## src/rtl/prog_sequencer_pkg.sv

```systemverilog
// Shared types, widths and the program address lookup for the run sequencer.
package seq_pkg;

  localparam int PC_W  = 8;
  localparam int CNT_W = 16;

  typedef enum logic [1:0] {
    IDLE,
    LAUNCH,
    RUN,
    DONE
  } state_t;

  typedef logic [3:0][PC_W-1:0] addr_tab_t;

  // Out-of-range selections fall back to program 0 rather than an unused slot.
  function automatic logic [PC_W-1:0] prog_addr(input logic [1:0] sel,
                                                input int         num_progs,
                                                input addr_tab_t  tab);
    if (int'(sel) >= num_progs) return tab[0];
    return tab[sel];
  endfunction

endpackage

```

## src/rtl/prog_sequencer_sat_counter.sv

```systemverilog
// Clearable up-counter that sticks at all-ones, with a compare against LIMIT.
module sat_counter
  import seq_pkg::*;
#(
  parameter int             W     = CNT_W,
  parameter logic [W-1:0]   LIMIT = '1
) (
  input  logic         CLK,
  input  logic         Reset,
  input  logic         clr,
  input  logic         en,
  output logic [W-1:0] count,
  output logic         at_limit
);

  // NOTE: sequential state is written with <= so every flop samples the
  // pre-edge values; a blocking = here would race with readers of count.
  always_ff @(posedge CLK) begin
    if (Reset || clr) begin
      count <= '0;
    end else if (en && (count != '1)) begin
      count <= count + W'(1);
    end
  end

  assign at_limit = (count == LIMIT);

endmodule

```

## src/rtl/prog_sequencer.sv

```systemverilog
// Run controller: launches a selected program on the fetch unit, watches for
// Halt or the cycle watchdog, and reports completion over a Req/Done handshake.
module prog_sequencer
  import seq_pkg::*;
#(
  parameter int              NUM_PROGS     = 4,
  parameter int              MAX_CYCLES    = 16'hFFFF,
  parameter int              LAUNCH_CYCLES = 1,
  parameter logic [PC_W-1:0] PROG_ADDR0    = 8'd0,
  parameter logic [PC_W-1:0] PROG_ADDR1    = 8'd64,
  parameter logic [PC_W-1:0] PROG_ADDR2    = 8'd128,
  parameter logic [PC_W-1:0] PROG_ADDR3    = 8'd192
) (
  input  logic              CLK,
  input  logic              Reset,
  input  logic              Req,
  input  logic [1:0]        Prog_Sel,
  input  logic              Halt,
  input  logic [PC_W-1:0]   PC,
  output logic              Start,
  output logic [PC_W-1:0]   Start_Addr,
  output logic              Busy,
  output logic              Done,
  output logic              Timeout,
  output logic [CNT_W-1:0]  Cycle_Count,
  output logic [PC_W-1:0]   Halt_PC
);

  localparam addr_tab_t ADDR_TAB = {PROG_ADDR3, PROG_ADDR2, PROG_ADDR1, PROG_ADDR0};

  state_t             state;
  logic               cyc_at_limit;
  logic               hold_done;
  logic [CNT_W-1:0]   hold_count;
  logic               unused_hold;

  // The terminating RUN cycle is not counted, so a watchdog run reports
  // MAX_CYCLES-1 and a halt reports the count visible on the halt cycle.
  sat_counter #(
    .W     (CNT_W),
    .LIMIT (CNT_W'(MAX_CYCLES - 1))
  ) u_cycle_cnt (
    .CLK      (CLK),
    .Reset    (Reset),
    .clr      ((state == IDLE) && Req),
    .en       ((state == RUN) && !Halt && !cyc_at_limit),
    .count    (Cycle_Count),
    .at_limit (cyc_at_limit)
  );

  sat_counter #(
    .W     (CNT_W),
    .LIMIT (CNT_W'(LAUNCH_CYCLES - 1))
  ) u_hold_cnt (
    .CLK      (CLK),
    .Reset    (Reset),
    .clr      (state != LAUNCH),
    .en       (state == LAUNCH),
    .count    (hold_count),
    .at_limit (hold_done)
  );

  assign unused_hold = ^hold_count;

  always_ff @(posedge CLK) begin
    if (Reset) begin
      state      <= IDLE;
      Start      <= 1'b1;
      Start_Addr <= PROG_ADDR0;
      Busy       <= 1'b0;
      Done       <= 1'b0;
      Timeout    <= 1'b0;
      Halt_PC    <= '0;
    end else begin
      unique case (state)
        IDLE: begin
          if (Req) begin
            state      <= LAUNCH;
            Start_Addr <= prog_addr(Prog_Sel, NUM_PROGS, ADDR_TAB);
            Busy       <= 1'b1;
            Timeout    <= 1'b0;
          end
        end
        // Halt is ignored here: decode still holds the previous program's state.
        LAUNCH: begin
          if (hold_done) begin
            state <= RUN;
            Start <= 1'b0;
          end
        end
        RUN: begin
          if (Halt) begin
            Halt_PC <= PC;
            state   <= DONE;
            Start   <= 1'b1;
            Busy    <= 1'b0;
            Done    <= 1'b1;
          end else if (cyc_at_limit) begin
            Timeout <= 1'b1;
            state   <= DONE;
            Start   <= 1'b1;
            Busy    <= 1'b0;
            Done    <= 1'b1;
          end
        end
        DONE: begin
          if (!Req) begin
            state <= IDLE;
            Done  <= 1'b0;
          end
        end
      endcase
    end
  end

endmodule

```

## config.mk

```make
export PLATFORM = ihp-sg13g2
export DESIGN_NAME = prog_sequencer
export DESIGN_NICKNAME = d
export VERILOG_FILES = /design/src/rtl/prog_sequencer_pkg.sv /design/src/rtl/prog_sequencer_sat_counter.sv /design/src/rtl/prog_sequencer.sv
export SDC_FILE = /design/constraint.sdc
export NUM_CORES = 1
export LEC_CHECK = 0
export ABC_AREA = 1
export BUFFER_PORTS_ARGS = -buffer_cell sg13g2_buf_2
export CORE_MARGIN = 20
export CORE_UTILIZATION = 50
export DETAILED_ROUTE_END_ITERATION = 6
export GPL_TIMING_DRIVEN = 1
export PLACE_DENSITY = 0.75
export SLEW_MARGIN = 20
export SYNTH_ARGS = -nofsm -noshare
export SYNTH_HDL_FRONTEND = slang
export SYNTH_SLANG_ARGS = --single-unit
```

## constraint.sdc

```tcl
create_clock -name CLK -period 1.57 [get_ports CLK]
set_clock_uncertainty 0.1 [all_clocks]
set_input_delay 0.157 -clock CLK [delete_from_list [all_inputs] [get_ports CLK]]
set_output_delay 0.157 -clock CLK [all_outputs]
set_load 0.1 [all_outputs]
```

==> metrics, run 1 <==
Max rail drop VDD 0.008981 V; most used cell along the critical path nor3_2; Die Span X 132.2 um; fin crit share 99.73%; post-synthesis cell type count 27; Crit-path slowest cell dfrbpq_2; max-fanout violation count 0; Critical Path RT 1590 ps; area grow syn2layout 36.34%; top-area cell type share of the netlist area 55.34%; crit path launch type flip-flop; grt ovf 0; worst path arrival time 1580 ps; TAP cells 0; H-tree lvl count 3; total clock buffers created by CTS 9; Stages on worst setup path 11; Max Fanout on Critical Path 5; CTS tree done; HP Class input port to flip-flop; top post-synthesis cells by area dfrbpq_1 55%, a21oi_1 7.3%, inv_1 5.1%; Syn Area/Cell 15.62 um2; All-Layer GR Usage 6.338%; cell family with most CP delay simple AND/OR/NAND/NOR gates; hold path depth 5; Crit path largest cell delay 200 ps; Most used DFF post-synth dfrbpq_1; dpl hpwl 6001 um; Detailed Routing Iterations Pass 1 4; FMAX 638.6 MHz; diodes inserted 0; Final Hold Viols 0; minimum clock period 1566 ps; RSZ-0062 raised after global routing yes; Comb pwr share 31.7%; CTS max path bufs 2; drt wl/cell 18.98 um; CTS sink count 48; IO Pins 50; DR WL Metal3 3315 um; Worst-Skew Late Latency 230 ps; top-count cell post-synth dfrbpq_1; Die Y 132.2 um; vias 2090; fin. max-slew vios 0; pin count of the biggest net entering global routing 9; area leader, netlist dfrbpq_1; layout cell share with drive strength beyond 1 25.77%; max-cap violations 0; Final setup viols 0; crit path capture type flip-flop; I/O Buffers 43; Worst Path Buf+Inv 2; DR vias/cell 4.941; mapped cell area 4249 um2; # fillers 376; critical path, cell by cell nand2_2, nor3_2, nand4_1, nor3_2, nand4_1, nor3_2, nand3_1, buf_2, buf_2, nand3_1, a21oi_2; R2R depth 11; # DRC 0; Register Area 2384 um2; # rows 23; top post-synthesis cells by count 48 x dfrbpq_1, 40 x inv_1, 34 x a21oi_1; area of the multi-input gates 1664 um2; first-pass GRT wire length 12550 um; Yosys warnings 1; Core Footprint 7971 um2; fin nets 432; internal power 2.548 mW; area of the die 17470 um2; drt total wl 8030 um; switching part of the total 30.96%; Max-slew headroom 91.13%; Sequential Power Share 53.8%; sequential fraction of the synthesis area 55.34%; gate count of the mapped netlist 272; Clk network pwr share 14.5%; net load switching power 1.143 mW; pwr/cell area 637.1 nW/um2; vias in the first global route 2113; wire length on Metal2 4586 um; routed wl Metal4 128 um; antenna-violating nets left 0; #FFs+latches synth 48; drt first-iter violations 113; starting density of the core 53.31%; P_leak 168.0 nW; slew of the pin with the lowest slew margin 222.5 ps; gpl congestion 0.5205; initial antenna violation count 0; kind of critical path flip-flop to flip-flop; status finished clean; setup TNS 0 ps; Worst-path clk slew 50 ps; Core Util, Final 72.68%; Root Buffer buf_4
-- logic make-up (layout without fill, tap and decap cells) --
| logic type | count (synthesis) | after routing | synth area share, % |
|---|---|---|---|
| AND/OR/NAND/NOR | 108 | 108 | 22.08 |
| AO/OA/AOI/OAI | 52 | 52 | 11.40 |
| buffers and inverters | 52 | 151 | 7.430 |
| flip-flops | 48 | 48 | 55.34 |
| XOR/XNOR | 10 | 10 | 3.416 |
| other | 2 | 54 | 0.3416 |
-- cells in the final DEF, fill, tap and decap left out, types with 5 or more instances in the layout --
master         netlist  final
a21oi_1             34     25
a21oi_2              0      9
buf_1               10     39
buf_2                0     46
buf_4                1     10
dfrbpq_1            48     30
dfrbpq_2             0     18
dlygate4sd3_1        0     11
inv_1               40     37
nand2_1             23     18
nand2_2              2      7
nand3_1             10     10
nand4_1              6      6
nor2_1              30     26
nor2_2               1      5
nor3_1              19     17
nor3_2               3      5
o21ai_1             15     15
tiehi                1     48
tielo                1      6
xnor2_1              9      9
-- worst min-delay path, stage by stage --
cell     delay [ps]
buf_2            60
inv_1            50
nand2_2          70
inv_2            70
nor3_1           50
-- per-layer routing --
metal	vias up	track usage, %	share of wire, %
Metal4	0	0	1.6
Metal5	-	0	0
Metal2	901	16.74	57
Metal1	1167	-	-
Metal3	22	9.529	41
-- registers in the layout, indices dropped and copies added, names as in the netlist --
signal / count
u_cycle_cnt.count: 16
u_hold_cnt.count: 16
Halt_PC: 8
Start_Addr: 2
state: 2
Busy: 1
Done: 1
Start: 1
Timeout: 1
-- power by group through the flow --
| stage | logic, mW | registers [mW] | clock network (mW) |
|---|---|---|---|
| 2_1_floorplan | 0.413 | 2.33 | 0 |
| 3_3_place_gp | 1.00 | 2.01 | 0 |
| 3_5_place_dp | 1.02 | 2.01 | 0 |
| 4_1_cts | 1.04 | 1.98 | 0.556 |
| 5_1_grt | 1.26 | 2.00 | 0.598 |
| 6_report | 1.17 | 1.99 | 0.535 |
-- layout make-up --
type	instances	area share, %
inverters	41	4.040
tie cells	54	6.765
flip-flops and latches	48	41.15
multi-input cells	170	28.72
clock buffers	16	3.132
repair buffers	94	16.19
-- per-stage QoR --
stage | instance area [um2] | std cells | hold WS (ps) | setup slack [ps] | power (mW)
final | 5793 | 423 | 149.6 | 4.185 | 3.691
after global placement | 5195 | 380 | 195.6 | 99.12 | 3.009
after floorplan | 4699 | 324 | 109.7 | -97.97 | 2.747
after detailed placement | 5195 | 380 | 200.0 | 27.97 | 3.024
after CTS | 5563 | 408 | 148.9 | 5.720 | 3.576
after global routing | 5793 | 423 | 143.5 | -118.7 | 3.861
-- path summary, 6_finish.rpt --
check	endpoint	slack [ps]	from
worst max-delay path	u_hold_cnt.count[13]	4	u_hold_cnt.count[1]
worst min-delay path	state[0]	150	Halt
worst max register to register	u_hold_cnt.count[13]	4	u_hold_cnt.count[1]
worst min register to register	Start	210	Start
-- timing repair --
item / CTS / global route
hold buffers: 11 / 0
pin swaps: 0 / 4
setup buffers: 1 / 15
endpoints found under the setup margin: 1 / 22
resized for setup: 0 / 23
endpoints found under the hold margin: 13 / 0
Power figures use the tool's default switching activity.
==> run 2: changes to the inputs <==
--- a/config.mk
+++ b/config.mk
@@ -8,11 +8,11 @@
 export ABC_AREA = 1
 export BUFFER_PORTS_ARGS = -buffer_cell sg13g2_buf_2
 export CORE_MARGIN = 20
-export CORE_UTILIZATION = 50
+export CORE_UTILIZATION = 59
 export DETAILED_ROUTE_END_ITERATION = 6
 export GPL_TIMING_DRIVEN = 1
-export PLACE_DENSITY = 0.75
-export SLEW_MARGIN = 20
+export HOLD_SLACK_MARGIN = 0.12
+export PLACE_DENSITY = 0.84
 export SYNTH_ARGS = -nofsm -noshare
 export SYNTH_HDL_FRONTEND = slang
 export SYNTH_SLANG_ARGS = --single-unit
==> constraint.sdc (replaced) <==
create_clock -name CLK -period 2 [get_ports CLK]
set_clock_uncertainty 0.1 [all_clocks]
set_input_delay 0.2 -clock CLK [delete_from_list [all_inputs] [get_ports CLK]]
set_output_delay 0.2 -clock CLK [all_outputs]
set_load 0.1 [all_outputs]
==> run 2 against run 1 <==
Net effect:
- combinational power shrank 35%
- sequential power shrank 21%
- wire length shrank 7.7%
- global-route usage grew 0.50 points
- sequential share of layout area grew 2.9 points
- clock power shrank 33%
- final area shrank 7.9%
- first-iteration DRC count shrank 15%
- maximum frequency shrank 14%
- critical endpoint is now u_hold_cnt.count[1]
- clock-buffer cell count shrank 7
==> metrics, run 2 (synthesis results as in run 1) <==
Crit-path slowest cell nand4_1 (was dfrbpq_2); Die Y 124.9 um (was 132.2 um); commonest non-fill, non-tap cells in the layout 48 x dfrbpq_1, 48 x tiehi, 44 x buf_2 (was 48 x tiehi, 46 x buf_2, 39 x buf_1); HP Class flip-flop to flip-flop (was input port to flip-flop); Core Util, Final 79.57% (was 72.68%); IO Pins 50 (unchanged); initial antenna violation count 0 (unchanged); Worst-Skew Late Latency 230 ps (about the same); Max rail drop VDD 0.01417 V (was 0.008981 V); Max Fanout on Critical Path 6 (was 5); total power 2.690 mW (was 3.691 mW); I/O Buffers 43 (unchanged); pwr/cell area 504.1 nW/um2 (was 637.1 nW/um2); TAP cells 0 (unchanged); fin crit share 91.42% (was 99.73%); All-Layer GR Usage 6.835% (was 6.338%); worst path arrival time 1830 ps (was 1580 ps); hold path depth 1 (was 5); crit path launch type flip-flop (unchanged); starting density of the core 63.37% (was 53.31%); grt ovf 0 (unchanged); gpl congestion 0.5213 (was 0.5205); fin worst setup slack 171.7 ps (was 4.185 ps); setup TNS 0 ps (unchanged); Core Footprint 6706 um2 (was 7971 um2); FMAX 547.0 MHz (was 638.6 MHz); # rows 21 (was 23); placed cell areas 5011 um2 (was 5195 um2); CTS max path bufs 2 (unchanged); drt total wl 7410 um (was 8030 um); P_leak 115.9 nW (was 168.0 nW); vias in the first global route 2057 (was 2113); max-fanout violation count 0 (unchanged); area grow syn2layout 25.58% (was 36.34%); DR vias/cell 5.147 (was 4.941); crit path capture type flip-flop (unchanged); fin nets 405 (was 432); max-cap violations 0 (unchanged); Root Buffer buf_4 (unchanged); Post-Place Setup Slack 158.7 ps (was 27.97 ps); biggest regs u_cycle_cnt.count x16, u_hold_cnt.count x16, Halt_PC x8 (unchanged); most used cell along the critical path nor3_2 (unchanged); CTS tree done (unchanged); fin. max-slew vios 0 (unchanged); diodes inserted 0 (unchanged); Final Cell Area 5336 um2 (was 5793 um2); minimum clock period 1828 ps (was 1566 ps); first-pass GRT wire length 12210 um (was 12550 um); RSZ-0062 raised after global routing no (was yes); R2R depth 11 (unchanged); pin count of the biggest net entering global routing 9 (unchanged); kind of critical path flip-flop to flip-flop (unchanged); Worst-path clk slew 50 ps (about the same); CTS sink count 48 (unchanged); antenna-violating nets left 0 (unchanged); # fillers 274 (was 376); vias 2002 (was 2090); critical path, cell by cell inv_1, nor3_2, nand4_1, nor3_2, nand4_1, nor3_2, nand3_1, nand2_2, inv_4, buf_1, a21oi_1 (was nand2_2, nor3_2, nand4_1, nor3_2, nand4_1, nor3_2, nand3_1, buf_2, buf_2, nand3_1, a21oi_2); area of the die 15590 um2 (was 17470 um2); Critical Path RT 2000 ps (was 1590 ps); layout cell share with drive strength beyond 1 15.68% (was 25.77%); Crit path largest cell delay 240 ps (was 200 ps); dpl hpwl 5751 um (was 6001 um); Die Span X 124.9 um (was 132.2 um); Final setup viols 0 (unchanged); slew of the pin with the lowest slew margin 274.7 ps (was 222.5 ps); Final Hold Viols 0 (unchanged); drt wl/cell 19.05 um (was 18.98 um); status finished clean (unchanged); drt first-iter violations 96 (was 113); # DRC 0 (unchanged); Detailed Routing Iterations Pass 1 4 (unchanged); Max-slew headroom 89.04% (was 91.13%); total clock buffers created by CTS 9 (unchanged); H-tree lvl count 3 (unchanged)
run 2: cell count changes in the layout (fill, tap and decap cells not counted), sizes merged:
| cell | before | now |
|---|---|---|
| buf | 99 | 65 |
run 2: routing by layer:
layer	up-vias	track usage, %	wire (um)
Metal4	0	0	122
Metal1	1108	-	-
Metal3	35	10.21	3229
Metal5	-	0	0
Metal2	859	18.15	4058
run 2: layout make-up:
class	count	area [um2]	area share, %
clock buffer	9	130.6	2.448
inverter	41	228.6	4.284
multi-input combinational	170	1568	29.38
sequential	48	2351	44.07
tie	54	391.9	7.344
timing repair buffer	67	665.9	12.48
run 2: worst max-delay path: cells and delay by family, from the launching register on:
| family | cells | cell delay [ps] |
|---|---|---|
| AND/OR/NAND/NOR | 7 | 1080 |
| flip-flops | 1 | 190 |
| buffers and inverters | 3 | 240 |
| AO/OA/AOI/OAI | 1 | 80 |
run 2: per-stage QoR:
step | hold slack [ps] | instances
after detailed placement | 200.3 | 367
after floorplan | 152.7 | 324
after global routing | 219.3 | 389
after global placement | 189.9 | 367
final | 209.1 | 389
after CTS | 206.8 | 387
run 2: what timing repair did:
action,4_1_cts,5_1_grt
resized for setup,0,0
setup buffers,0,2
hold buffers,11,0
endpoints found under the hold margin,14,0
setup endpoints to repair,0,7
run 2: final timing paths:
path                       startpoint                  end  slack [ps]
setup / recovery  u_hold_cnt.count[2]  u_hold_cnt.count[1]         170
hold / removal    u_hold_cnt.count[0]  u_hold_cnt.count[0]         210
setup reg to reg  u_hold_cnt.count[2]  u_hold_cnt.count[1]         170
hold reg to reg   u_hold_cnt.count[0]  u_hold_cnt.count[0]         210
run 2: report_power, final:
part           switching (mW)  internal, mW  total, mW
clock                   0.195         0.165      0.360
combinational           0.569         0.192      0.762
sequential             0.0659          1.50       1.57
total                   0.830          1.86       2.69
